`src/rtl/csr_bank_pkg.sv`:
```
// Shared register map, access classes and address decode for the csr_bank
// control/status register file.
package csr_bank_pkg;

   localparam logic [31:0] ADDR_ID         = 32'h00;
   localparam logic [31:0] ADDR_VER_MAJ    = 32'h01;
   localparam logic [31:0] ADDR_VER_MIN    = 32'h02;
   localparam logic [31:0] ADDR_EVT_STATUS = 32'h03;
   localparam logic [31:0] ADDR_EVT_ENABLE = 32'h04;
   localparam logic [31:0] ADDR_ERR_COUNT  = 32'h05;
   localparam logic [31:0] ADDR_SYS_CTRL   = 32'h06;
   localparam logic [31:0] ADDR_SCRATCH    = 32'h08;
   localparam logic [31:0] ADDR_LED        = 32'h20;
   localparam logic [31:0] ADDR_SW_IN      = 32'h22;

   typedef enum logic [2:0] {
      ACC_RO,
      ACC_RW,
      ACC_W1C,
      ACC_RC,
      ACC_NONE
   } csr_acc_e;

   function automatic csr_acc_e csr_acc(input logic [31:0] addr, input int unsigned n_scratch);
      csr_acc_e acc;
      acc = ACC_NONE;
      case (addr)
         ADDR_ID, ADDR_VER_MAJ, ADDR_VER_MIN, ADDR_SW_IN: acc = ACC_RO;
         ADDR_EVT_STATUS:                                 acc = ACC_W1C;
         ADDR_EVT_ENABLE, ADDR_SYS_CTRL, ADDR_LED:        acc = ACC_RW;
         ADDR_ERR_COUNT:                                  acc = ACC_RC;
         default:                                         acc = ACC_NONE;
      endcase
      if (addr >= ADDR_SCRATCH && addr < ADDR_SCRATCH + n_scratch)
         acc = ACC_RW;
      return acc;
   endfunction

endpackage

```
`src/rtl/csr_bank_sticky_evt.sv`:
```
// Sticky event status: rising-edge capture with W1C and soft-clear, where a
// new edge always beats a clear landing on the same bit in the same cycle.
module sticky_evt
   import csr_bank_pkg::*;
#(
   parameter int unsigned N = 4
) (
   input  logic         clk,
   input  logic         rst_n,
   input  logic [N-1:0] evt_in,
   input  logic [N-1:0] w1c,
   input  logic         soft_clr,
   output logic [N-1:0] status
);

   logic [N-1:0] evt_prev;
   logic [N-1:0] set;
   logic [N-1:0] clr;

   assign set = evt_in & ~evt_prev;
   assign clr = w1c | {N{soft_clr}};

   // evt_prev resets high so sources already asserted at reset release stay quiet
   always_ff @(posedge clk or negedge rst_n) begin
      if (!rst_n) begin
         evt_prev <= '1;
         status   <= '0;
      end else begin
         evt_prev <= evt_in;
         status   <= (status & ~clr) | set;
      end
   end

endmodule

```
`src/rtl/csr_bank.sv`:
```
// Control/status register bank behind the I2C slave register port: registered
// reads, W1C events with masked irq, saturating clear-on-read error counter.
module csr_bank
   import csr_bank_pkg::*;
#(
   parameter int unsigned DATA_W    = 8,
   parameter int unsigned ADDR_W    = 8,
   parameter int unsigned N_SCRATCH = 4,
   parameter int unsigned N_EVT     = 4,
   parameter logic [7:0]  DEVICE_ID = 8'hA7,
   parameter logic [7:0]  VER_MAJ   = 8'h02,
   parameter logic [7:0]  VER_MIN   = 8'h00
) (
   input  logic              clk,
   input  logic              rst_n,
   input  logic [ADDR_W-1:0] reg_addr,
   input  logic [DATA_W-1:0] reg_wdata,
   input  logic              reg_wr,
   input  logic              reg_rd,
   output logic [DATA_W-1:0] reg_rdata,
   output logic              reg_rvalid,
   output logic              reg_err,
   input  logic [N_EVT-1:0]  evt_in,
   input  logic              err_in,
   input  logic [DATA_W-1:0] sw_in,
   output logic [DATA_W-1:0] led_out,
   output logic              irq
);

   logic [31:0]       addr_x;
   csr_acc_e          acc;
   logic              wr_ok;
   logic              wr_bad;
   logic              rd_bad;
   logic              soft_clr;
   logic              rc_clr;
   logic [N_EVT-1:0]  w1c;
   logic [N_EVT-1:0]  evt_status;
   logic [N_EVT-1:0]  evt_en;
   logic [DATA_W-1:0] sys_ctrl;
   logic [DATA_W-1:0] scratch [N_SCRATCH];
   logic [DATA_W-1:0] err_cnt;
   logic [DATA_W-1:0] sw_meta;
   logic [DATA_W-1:0] sw_sync;
   logic [DATA_W-1:0] rd_mux;

   assign addr_x   = 32'(reg_addr);
   assign acc      = csr_acc(addr_x, N_SCRATCH);
   assign wr_ok    = reg_wr && (acc == ACC_RW || acc == ACC_W1C);
   assign wr_bad   = reg_wr && (acc == ACC_RO || acc == ACC_RC || acc == ACC_NONE);
   assign rd_bad   = reg_rd && (acc == ACC_NONE);
   assign soft_clr = wr_ok && addr_x == ADDR_SYS_CTRL && reg_wdata[0];
   assign rc_clr   = reg_rd && addr_x == ADDR_ERR_COUNT;
   assign w1c      = (wr_ok && addr_x == ADDR_EVT_STATUS) ? reg_wdata[N_EVT-1:0] : '0;

   sticky_evt #(.N(N_EVT)) u_evt (
      .clk      (clk),
      .rst_n    (rst_n),
      .evt_in   (evt_in),
      .w1c      (w1c),
      .soft_clr (soft_clr),
      .status   (evt_status)
   );

   always_comb begin
      rd_mux = '0;
      case (addr_x)
         ADDR_ID:         rd_mux = DATA_W'(DEVICE_ID);
         ADDR_VER_MAJ:    rd_mux = DATA_W'(VER_MAJ);
         ADDR_VER_MIN:    rd_mux = DATA_W'(VER_MIN);
         ADDR_EVT_STATUS: rd_mux[N_EVT-1:0] = evt_status;
         ADDR_EVT_ENABLE: rd_mux[N_EVT-1:0] = evt_en;
         ADDR_ERR_COUNT:  rd_mux = err_cnt;
         ADDR_SYS_CTRL:   rd_mux = sys_ctrl;
         ADDR_LED:        rd_mux = led_out;
         ADDR_SW_IN:      rd_mux = sw_sync;
         default:         rd_mux = '0;
      endcase
      for (int unsigned i = 0; i < N_SCRATCH; i++)
         if (addr_x == ADDR_SCRATCH + i) rd_mux = scratch[i];
   end

   always_ff @(posedge clk or negedge rst_n) begin
      if (!rst_n) begin
         evt_en   <= '0;
         sys_ctrl <= '0;
         led_out  <= '0;
         for (int unsigned i = 0; i < N_SCRATCH; i++) scratch[i] <= '0;
      end else if (wr_ok) begin
         if (addr_x == ADDR_EVT_ENABLE) evt_en <= reg_wdata[N_EVT-1:0];
         // bit0 is a strobe only; it never stays set
         if (addr_x == ADDR_SYS_CTRL)   sys_ctrl <= {reg_wdata[DATA_W-1:1], 1'b0};
         if (addr_x == ADDR_LED)        led_out <= reg_wdata;
         for (int unsigned i = 0; i < N_SCRATCH; i++)
            if (addr_x == ADDR_SCRATCH + i) scratch[i] <= reg_wdata;
      end
   end

   always_ff @(posedge clk or negedge rst_n) begin
      if (!rst_n)
         err_cnt <= '0;
      else if (soft_clr || rc_clr)
         err_cnt <= err_in ? DATA_W'(1) : '0;
      else if (err_in && err_cnt != '1)
         err_cnt <= err_cnt + DATA_W'(1);
   end

   always_ff @(posedge clk or negedge rst_n) begin
      if (!rst_n) begin
         sw_meta    <= '0;
         sw_sync    <= '0;
         reg_rdata  <= '0;
         reg_rvalid <= 1'b0;
         reg_err    <= 1'b0;
         irq        <= 1'b0;
      end else begin
         sw_meta    <= sw_in;
         sw_sync    <= sw_meta;
         reg_rvalid <= reg_rd;
         reg_err    <= rd_bad || wr_bad;
         irq        <= |(evt_status & evt_en);
         if (reg_rd) reg_rdata <= rd_mux;
      end
   end

endmodule

```
`config.mk`:
```
export PLATFORM = ihp-sg13g2
export DESIGN_NAME = csr_bank
export DESIGN_NICKNAME = d
export VERILOG_FILES = /design/src/rtl/csr_bank_pkg.sv /design/src/rtl/csr_bank_sticky_evt.sv /design/src/rtl/csr_bank.sv
export SDC_FILE = /design/constraint.sdc
export NUM_CORES = 1
export LEC_CHECK = 0
export ABC_AREA = 1
export ABC_CLOCK_PERIOD_IN_PS = 3400
export BUFFER_PORTS_ARGS = -buffer_cell sg13g2_buf_2
export CAP_MARGIN = 20
export CORE_AREA = 17 17 205 170
export DETAILED_ROUTE_END_ITERATION = 8
export DIE_AREA = 0 0 222 187
export GPL_ROUTABILITY_DRIVEN = 0
export GPL_TIMING_DRIVEN = 0
export HOLD_SLACK_MARGIN = 0.05
export SYNTH_ARGS = -nofsm -noshare
export SYNTH_HDL_FRONTEND = slang
export SYNTH_SLANG_ARGS = --single-unit
```
`constraint.sdc`:
```
create_clock -name clk -period 3.4 [get_ports clk]
set_input_delay 0.51 -clock clk [delete_from_list [all_inputs] [get_ports clk]]
set_output_delay 0.51 -clock clk [all_outputs]
set_load 0.005 [all_outputs]
```
Word-level counts from Yosys, hierarchy flattened
Cells that the tools add are included.

Register bits: 94. Output and inout port bits: 19.

$add $sub $neg: 1. Equal/unequal tests: 17. Reductions and logical operators: 27. Muxes and demuxes: 12. $lt $le $gt $ge: 2. Bitwise logic cells: 7.

Operators by type and width (number): $mux 8 (6); $eq 8x4->1 const B (4); $logic_not 32->1 (1); $pmux 4 s8 (1); $eq 8x3->1 const B (3); $pmux 4 s5 (1); $eq 8x2->1 const B (2); $eq 8x6->1 const B (2); $reduce_and 2->1 (7); $and 4x4->4 (3); $pmux 3 s4 (1); $logic_and 1x1->1 (9); $add 8x1->8 const B (1); $eq 8x1->1 const B (1); $ge 8x4->1 const B (1); $lt 8x4->1 const B (1); $ne 8x8->1 const B (1); $not 4->4 (2); $or 4x4->4 (2); $reduce_or 4->1 (2); $eq 3x2->1 const B (2); $logic_or 1x1->1 (5); $mux 4 (1); $eq 3x1->1 const B (1); 6 further kinds (6).

Logic depth before layout (Yosys ltp)
Gate-level depths: netlist (run 1).

Depth after elaboration: 13. Gate-level depth with buffers: 11.

Modules after synthesis
From an unflattened synthesis (run 1), not the netlist that was laid out.

Cells, all modules: 442. Area, all modules: 7569.3 um^2.

By module, submodules not included: csr_bank (instances 1, cells an instance 413, area each 7021.4 um^2); sticky_evt (instances 1, cells an instance 29, area each 547.9 um^2).

Worst setup path after synthesis (run 1)
No wires, ideal clock.

Path kind: input to register. From: input port reg_addr[1]. To: register scratch[0] (netlist name). Arrival time: 1.331 ns. Library setup time: 0.119 ns. Setup slack: 1.950 ns. Buffers on the path: 3. Stages on the path: 11. Cells stage by stage: nor2_2 nand2_2 nor2_1 buf_4 nor2_2 nand3_1 buf_8 nand3_1 buf_4 nand2_1 nand2_1.

Longest elaborated chain between the ends: 8. Elaborated cells on any way between the ends: 22.

Ends and longest elaborated chain: start, declared (line csr_bank.sv:16) `input logic [ADDR_W-1:0] reg_addr,`; $logic_not 32->1, or another cell as far along (line csr_bank_pkg.sv:27) `case (addr)`; $reduce_or 4->1 or $reduce_or 3->1 (tied branches) (line csr_bank_pkg.sv:27); $pmux 3 s4 (line csr_bank_pkg.sv:27); $mux 3 (line csr_bank_pkg.sv:34) `if (addr >= ADDR_SCRATCH && addr < ADDR_SCRATCH + n_scratch)`; $eq 3x1->1 or $eq 3x2->1 (tied branches) (line csr_bank.sv:49) `assign wr_ok = reg_wr && (acc == ACC_RW || acc == ACC_W1C);`; $logic_or 1x1->1 (line csr_bank.sv:49); $logic_and 1x1->1 (line csr_bank.sv:49); $reduce_and 2->1 (no source line) (*); end signal, assigned by index (line csr_bank.sv:95) `if (addr_x == ADDR_SCRATCH + i) scratch[i] <= reg_wdata;`; end, declared (line csr_bank.sv:41) `logic [DATA_W-1:0] scratch [N_SCRATCH];`.

Every way passes the cells marked *; elsewhere a longest branch is shown, timed or not. A chain may end at the register's enable or synchronous reset.

Worst setup path in the final report (run 1)
From: input port reg_addr[1]. To: register scratch[31] (netlist name).

The elaborated chain is that of the path after synthesis.

==> results of run 1 <==
[layout by cell type, fill, tap and decap left out]
cell type | synthesis | routed
a22oi_1 | 2 | 2
nand2b_1 | 1 | 1
buf_1 | 7 | 41
nor3_1 | 8 | 8
xor2_1 | 1 | 1
inv_2 | 3 | 3
xnor2_1 | 3 | 3
o21ai_1 | 35 | 35
buf_8 | 5 | 6
buf_2 | 5 | 56
buf_16 | 0 | 16
nor2_1 | 46 | 46
nand4_1 | 35 | 35
a21oi_1 | 7 | 7
dfrbpq_1 | 94 | 94
nand2_1 | 167 | 167
nor3_2 | 3 | 3
inv_1 | 43 | 45
nor2b_2 | 2 | 2
nor2b_1 | 8 | 8
nand3_1 | 43 | 43
nand2_2 | 4 | 4
buf_4 | 6 | 6
nor2_2 | 9 | 9
[power breakdown]
group          internal (mW)  switching, mW
clock network          0.706          0.334
registers               1.55         0.0289
logic                 0.0569         0.0849
total                   2.31          0.448
[cell type report]
type	instances	area [um2]
multi-input cells	374	3150
plain buffers	23	301
clock inverters	2	10.9
repair buffers	85	709
fillers	1793	17900
clock buffers	17	749
flip-flops and latches	94	4600
inverters	46	256
[state kept, by name (all words and copies together) (netlist names)]
register	flops
irq	1
sw_meta	8
err_cnt	8
scratch	32
u_evt.status	4
led_out	8
u_evt.evt_prev	4
sys_ctrl	7
reg_err	1
reg_rdata	8
sw_sync	8
evt_en	4
reg_rvalid	1
[how the worst max path moves through the flow]
stage / end / slack (ns) / startpoint / cells past startpoint
finish: scratch[31] / 1.29 / reg_addr[1] / 15
global route: scratch[31] / 1.11 / reg_addr[1] / 15
CTS: scratch[31] / 1.33 / reg_addr[1] / 15
detailed placement: scratch[31] / 1.02 / reg_addr[1] / 15
global placement: irq / 1.45 / rst_n / 1
floorplan: scratch[0] / 1.95 / reg_addr[1] / 11
[through the flow]
stage	cells	utilization [%]	area [um2]
finish	641	35.3	9780
global placement	588	31.7	8770
floorplan	537	-	8310
detailed placement	622	32.6	9020
CTS	641	35.3	9780
global route	641	35.3	9780
[metal layers]
metal	up-vias	part of all wire (%)	wire length [um]	track usage [%]
Metal1	2031	-	-	-
Metal3	60	52	9630	11.8
Metal2	1729	46	8470	13.1
Metal5	-	0	0	0
Metal4	0	1.9	344	0.0107
[logic make-up (layout without fill, tap and decap cells)]
logic type / after synthesis / count (layout) / synth area share (%)
and+or+nand+nor: 326 / 326 / 32.3
xor gates and xnor gates: 4 / 4 / 0.699
DFF: 94 / 94 / 55.4
AOI/OAI and AO/OA: 44 / 44 / 4.85
buffers and inverters: 69 / 173 / 6.70
==> results.cfg, run 1 <==
[yosys]
syn-cell-area_um2 = 8310
ys.flop_type = dfrbpq_1
synth_cells = 537
synth_top_cell_by_area = dfrbpq_1
synthMostInstantiatedCell = nand2_1
synth_cell_types = 23
yosys-top-cells-area = dfrbpq_1 55%, nand2_1 15%, nand3_1 4.7%
yosysSeqAreaShare_pct = 55.4
synth_common_cells = 167 x nand2_1, 94 x dfrbpq_1, 46 x nor2_1
synthesis.nets = 570
avgSynthCellArea_um2 = 15.5
synth_top_cell_area_share_pct = 55.4
ys_ff_latch = 94
ys_warn_count = 1

[worst_setup_path]
r2r-end = err_cnt[5]
r2r-start = err_cnt[0]
cp-end-kind = flop
cpMaxStageDelayCell = buf_1
critical_path.max_stage_delay_ns = 0.22
required_ns = 3.57
critPathMaxFanout = 8
cp_common_cell = buf_1
startpoint_type = input pin
worstSetupPathType = in2reg
r2r_cells = 8
critical_path.cell_chain = buf_2 -> nor2_2 -> buf_1 -> nand2_2 -> nor2_1 -> buf_4 -> buf_1 -> nor2_2 -> nand3_1 -> buf_8 -> buf_1 -> buf_8 -> buf_1 -> nand4_1 -> nand2_1
worst-path-buf-inv = 8
critPathTopFamily = buffers and inverters
arrival_ns = 2.28
regToRegSetupSlack_ns = 2.07

[drt]
drtIter0Drc = 166
via_per_inst = 5.96
dr.pass1.iters = 4
drc_errors = 0
via_count = 3820
wirelength_um = 18400
routedWlPerCell_um = 28.8
ant_nets = 0

[floorplan]
die_y_um = 187
io_pins = 52
dieArea_um2 = 41500
initial_core_util_pct = 30.0
die_w_um = 222
tap_cells = 0
fp-row-count = 39
core_um2 = 27700

[cells_and_area]
drive_above_1_share_pct = 16.4
antenna_cells = 0
layout.nets = 674
areaGrowthSynthToFinish_pct = 17.7

[status]
violations = max-fanout violations
status = finished, violations left

[cts]
clock_latency_ns = 0.30
cts-root-buf = buf_8
cts_hold_buffers = 0
clock_path_buffers = 2
clock_sinks = 94
cts_resized = 0
postCtsSetupRepairBufs = 0
path_clk_slew_ns = 0.03
cts_buffers = 17
cts_max_level = 4
cts_tree = built

[timing]
worst_hold_slack_ns = 0.192
relSlewSlack_pct = 83.5
setup_tns_ns = 0
setup_viol = 0
fin_skew_ns = 0.00720
finalHoldViolations = 0
rsz0062_at_grt = false
fmax_ghz = 0.473
min_period_over_period_pct = 62.2
layout_min_cycle_time_ns = 2.11
tightest_slew_ns = 0.413
fanout_violations = 1
slew_violations = 0
setup_ws_ns = 1.29

[global_route]
grtUsageTotal_pct = 6.19
grt_antenna_before_repair = 0
grt_overflow = 0
grt_first_pass_wirelength_um = 28200
grt_max_degree = 17
grt_pass1_vias = 4066

[hold_path]
whs_endpoint = sw_sync[1]
hold_path_depth = 0
min-delay-start = sw_meta[1]
hold_class = reg2reg

[power_and_ir_drop]
p_per_area_nw_per_um2 = 283
leakage_nw = 1170
worst_ir_drop_vdd_mv = 5.64
p_total_mw = 2.76

[placed_design]
pre_cts_ws_ns = 1.02
io_buffer_count = 51
dpl.hpwl_um = 14500

[run]
maxCapViolCount = 0
(Power assumes the default switching activity.)
==> run 2, diff against run 1 <==
- ABC_CLOCK_PERIOD_IN_PS: 3400 -> 1800
- clock period: 3.4 -> 1.8 ns (I/O delays scaled with it)
==> results.cfg, run 2 (same netlist as run 1, synthesis figures left out) <==
[global_route]
grt_first_pass_wirelength_um = 28400
grt_pass1_vias = 4101
grt_max_degree = 17
grtUsageTotal_pct = 6.22
grt_antenna_before_repair = 0
grt_overflow = 0

[placed_design]
io_buffer_count = 51
dpl.hpwl_um = 14500
postPlaceCellArea_um2 = 9020
pre_cts_ws_ns = -0.338
dp_cells = 622

[drt]
drtIter0Drc = 150
wirelength_um = 18500
wl_metal4_um = 343
dr.pass1.iters = 4
drt-metal2-wl_um = 8550
wl_metal3_um = 9640
drc_errors = 0
via_count = 3852
routedWlPerCell_um = 28.4
via_per_inst = 5.91
ant_nets = 0

[worst_setup_path]
cpMaxStageDelayCell = buf_1
required_ns = 1.97
arrival_ns = 1.80
cp-end-kind = flop
r2r-end = err_cnt[5]
critical_path.cell_chain = buf_2 -> nor2_2 -> buf_2 -> nand2_2 -> nor2_1 -> buf_4 -> buf_2 -> nor2_2 -> nand3_1 -> buf_8 -> buf_2 -> buf_8 -> buf_1 -> nand4_1 -> nand2_1
regToRegSetupSlack_ns = 0.49
cp-endpoint = scratch[31]
critPathMaxFanout = 8
startpoint_type = input pin
critPathLaunch = reg_addr[1]
worst-path-buf-inv = 8
r2r_cells = 8
r2r-start = err_cnt[0]
critPathTopFamily = buffers and inverters
cp_common_cell = buf_2
worstSetupPathType = in2reg
critical_path.max_stage_delay_ns = 0.16
crit_cells = 15

[power_and_ir_drop]
p_seq_share_pct = 57.1
p_per_area_nw_per_um2 = 525
p_comb_share_pct = 5.4
swShare_pct = 16.2
p_int_mw = 4.38
power_switching_uw = 846
clockPowerShare_pct = 37.5
leakage_nw = 1160
worst_ir_drop_vdd_mv = 10.6

[floorplan]
die_y_um = 187
initial_core_util_pct = 30.0
io_pins = 52
core_um2 = 27700
tap_cells = 0
fp-row-count = 39
die_w_um = 222
dieArea_um2 = 41500

[cts]
postCtsSetupRepairBufs = 0
cts_buffers = 17
cts_tree = built
clock_path_buffers = 2
cts_max_level = 4
clock_sinks = 94
clock_latency_ns = 0.30
path_clk_slew_ns = 0.03
cts-root-buf = buf_8

[timing]
fanout_violations = 1
worst_hold_slack_ns = 0.0851
setup_ws_ns = 0.169
slew_violations = 0
fmax_ghz = 0.613
rsz0062_at_grt = false
tightest_slew_ns = 0.382
finalHoldViolations = 0
min_period_over_period_pct = 90.6
fin_skew_ns = 0.00707
relSlewSlack_pct = 84.8
layout_min_cycle_time_ns = 1.63
setup_viol = 0

[cells_and_area]
layout.nets = 685
fillers = 1779
final_cell_count_no_fill = 652
design_area_um2 = 9960
final_cell_mix = 167 x nand2_1, 94 x dfrbpq_1, 59 x buf_2
drive_above_1_share_pct = 16.6
multi_input_area_um2 = 3150
areaGrowthSynthToFinish_pct = 19.9
top_register = scratch
final_common_cell = nand2_1
seqCellArea_um2 = 4600
largest_register_ffs = 32
antenna_cells = 0

[status]
violations = max-fanout violations
status = finished, violations left

[run]
maxCapViolCount = 0

[hold_path]
hold_class = in2reg
[run 2: cell count changes in the layout (fill, tap and decap cells not counted), sizes merged]
cell / previous run / this run
dlygate4sd3: 0 / 11
[run 2: power by group through the flow]
stage	clock (mW)	combinational (mW)	sequential, mW
floorplan	0	0.135	2.99
global placement	0	0.250	3.01
detailed placement	0	0.267	3.01
CTS	1.99	0.280	2.98
global route	2.07	0.317	2.99
finish	1.96	0.283	2.99
[run 2: timing repair]
| item | CTS | global route |
|---|---|---|
| cloned | 0 | 0 |
| resized for setup | 1 | 2 |
| hold endpoints to repair | 8 | 3 |
| setup endpoints to repair | 3 | 16 |
| hold buffers | 8 | 3 |
[run 2: how the worst min path moves through the flow]
stage,to,depth (start not counted),slack (ns),start
after detailed placement,sw_sync[1],0,0.18,sw_meta[1]
final,u_evt.evt_prev[2],2,0.09,evt_in[2]
after CTS,u_evt.evt_prev[0],2,0.07,evt_in[0]
after global placement,sw_sync[4],0,0.18,sw_meta[4]
after global routing,u_evt.evt_prev[2],2,0.05,evt_in[2]
after floorplan,sw_sync[0],0,0.18,sw_meta[0]
[run 2: cell type report]
type                    count  share of cell area (%)
flip-flops and latches     94                    46.2
multi-input cells         374                    31.6
clock inverters             2                   0.109
inverters                  46                    2.57
plain buffers              23                    3.02
clock buffers              17                    7.52
repair buffers             96                    8.98
[run 2: metrics by stage]
step | util (%) | power, mW | setup TNS (ns)
after floorplan | - | 3.13 | 0
after global placement | 31.7 | 3.26 | 0
after detailed placement | 32.6 | 3.28 | -8.65
after CTS | 35.8 | 5.26 | 0
after global routing | 36.0 | 5.38 | 0
final | 36.0 | 5.23 | 0
[run 2: routing by layer]
layer   up-vias  track usage, %  part of all wire (%)
Metal1     2050               -                     -
Metal2     1744            13.2                    46
Metal3       58            11.8                    52
Metal4        0          0.0107                   1.9
Metal5        -               0                     0
==> run 3, diff against run 2 <==
- MAX_ROUTING_LAYER: unset -> Metal4
==> results.cfg, run 3 (same netlist as run 1, synthesis figures left out) <==
[status]
status = finished, violations left
violations = max-fanout violations

[drt]
wl_metal3_um = 9640
via_per_inst = 5.91
routedWlPerCell_um = 28.5
drtIter0Drc = 142
wl_metal4_um = 370
dr.pass1.iters = 4
drc_errors = 0
wirelength_um = 18600
drt-metal2-wl_um = 8540
ant_nets = 0
via_count = 3856

[global_route]
grt_antenna_before_repair = 0
grtUsageTotal_pct = 8.61
grt_overflow = 0
grt_max_degree = 17
grt_pass1_vias = 4136
grt_first_pass_wirelength_um = 28400

[floorplan]
die_w_um = 222
io_pins = 52
core_um2 = 27700
initial_core_util_pct = 30.0
dieArea_um2 = 41500
die_y_um = 187
tap_cells = 0
fp-row-count = 39

[worst_setup_path]
startpoint_type = input pin
critical_path.max_stage_delay_ns = 0.17
cp_common_cell = buf_2
required_ns = 1.97
cp-end-kind = flop
arrival_ns = 1.82
critical_path.cell_chain = buf_2 -> nor2_2 -> buf_2 -> nand2_2 -> nor2_1 -> buf_4 -> buf_2 -> nor2_2 -> nand3_1 -> buf_8 -> buf_2 -> buf_8 -> buf_1 -> nand4_1 -> nand2_1
cpMaxStageDelayCell = buf_1
worstSetupPathType = in2reg
critPathTopFamily = buffers and inverters
worst-path-buf-inv = 8
critPathMaxFanout = 8

[cts]
cts_tree = built
cts-root-buf = buf_8
clock_path_buffers = 2
cts_max_level = 4
cts_buffers = 17
clock_sinks = 94
path_clk_slew_ns = 0.03
clock_latency_ns = 0.30

[timing]
slew_violations = 0
fmax_ghz = 0.607
relSlewSlack_pct = 84.4
setup_ws_ns = 0.152
layout_min_cycle_time_ns = 1.65
finalHoldViolations = 0
worst_hold_slack_ns = 0.0830
fin_skew_ns = 0.00937
min_period_over_period_pct = 91.5
tightest_slew_ns = 0.392
setup_viol = 0
rsz0062_at_grt = false
fanout_violations = 1

[cells_and_area]
final_common_cell = nand2_1
largest_register_ffs = 32
drive_above_1_share_pct = 16.6
final_cell_count_no_fill = 652
areaGrowthSynthToFinish_pct = 19.9
antenna_cells = 0
top_register = scratch
design_area_um2 = 9960
fillers = 1779
final_cell_mix = 167 x nand2_1, 94 x dfrbpq_1, 59 x buf_2
layout.nets = 685

[power_and_ir_drop]
worst_ir_drop_vdd_mv = 10.7
leakage_nw = 1160
p_per_area_nw_per_um2 = 525
p_total_mw = 5.23

[placed_design]
pre_cts_ws_ns = -0.338
dpl.hpwl_um = 14500
io_buffer_count = 51
postPlaceCellArea_um2 = 9020
dp_cells = 622

[run]
maxCapViolCount = 0

[hold_path]
hold_class = in2reg
## run 3: cell type report
class / instances / area, um2 / share of cell area [%]
Buffer: 23 / 301 / 3.02
Inverter: 46 / 256 / 2.57
Sequential cell: 94 / 4600 / 46.2
Multi-Input combinational cell: 374 / 3150 / 31.6
Timing Repair Buffer: 96 / 894 / 8.98
Clock buffer: 17 / 749 / 7.52
Clock inverter: 2 / 10.9 / 0.109
## run 3: power by group
group	internal, mW	total [mW]	switching [mW]
Combinational	0.121	0.283	0.162
Clock	1.33	1.96	0.625
Sequential	2.93	2.99	0.0545
## run 3: repair_timing
action,4_1_cts,5_1_grt
setup buffers,0,0
endpoints found under the hold margin,8,3
setup endpoints to repair,3,16
resized for setup,1,2
hold buffers,8,3
pin swaps,0,0
## run 3: final timing paths
kind / start / end / slack [ns] / depth (start not counted)
worst max-delay path: reg_addr[1] / scratch[31] / 0.15 / 15
worst min-delay path: evt_in[2] / u_evt.evt_prev[2] / 0.08 / 2
worst max register to register: err_cnt[0] / err_cnt[5] / 0.48 / 8
worst min register to register: sw_meta[1] / sw_sync[1] / 0.19 / 0
max in group asynchronous: rst_n / u_evt.evt_prev[3] / 0.75 / 5
min in group asynchronous: rst_n / err_cnt[6] / 0.35 / 2
## run 3: per-stage QoR
step	util (%)	TNS, ns
after global placement	31.7	0
after detailed placement	32.6	-8.65
after CTS	35.8	0
after floorplan	-	0
after global routing	36.0	0
final	36.0	0
## run 3: metal layers
metal	track usage (%)	vias to the layer above	part of all wire, %
Metal5	-	-	0
Metal4	0.0107	0	2.0
Metal3	11.8	62	52
Metal2	13.1	1741	46
Metal1	-	2053	-
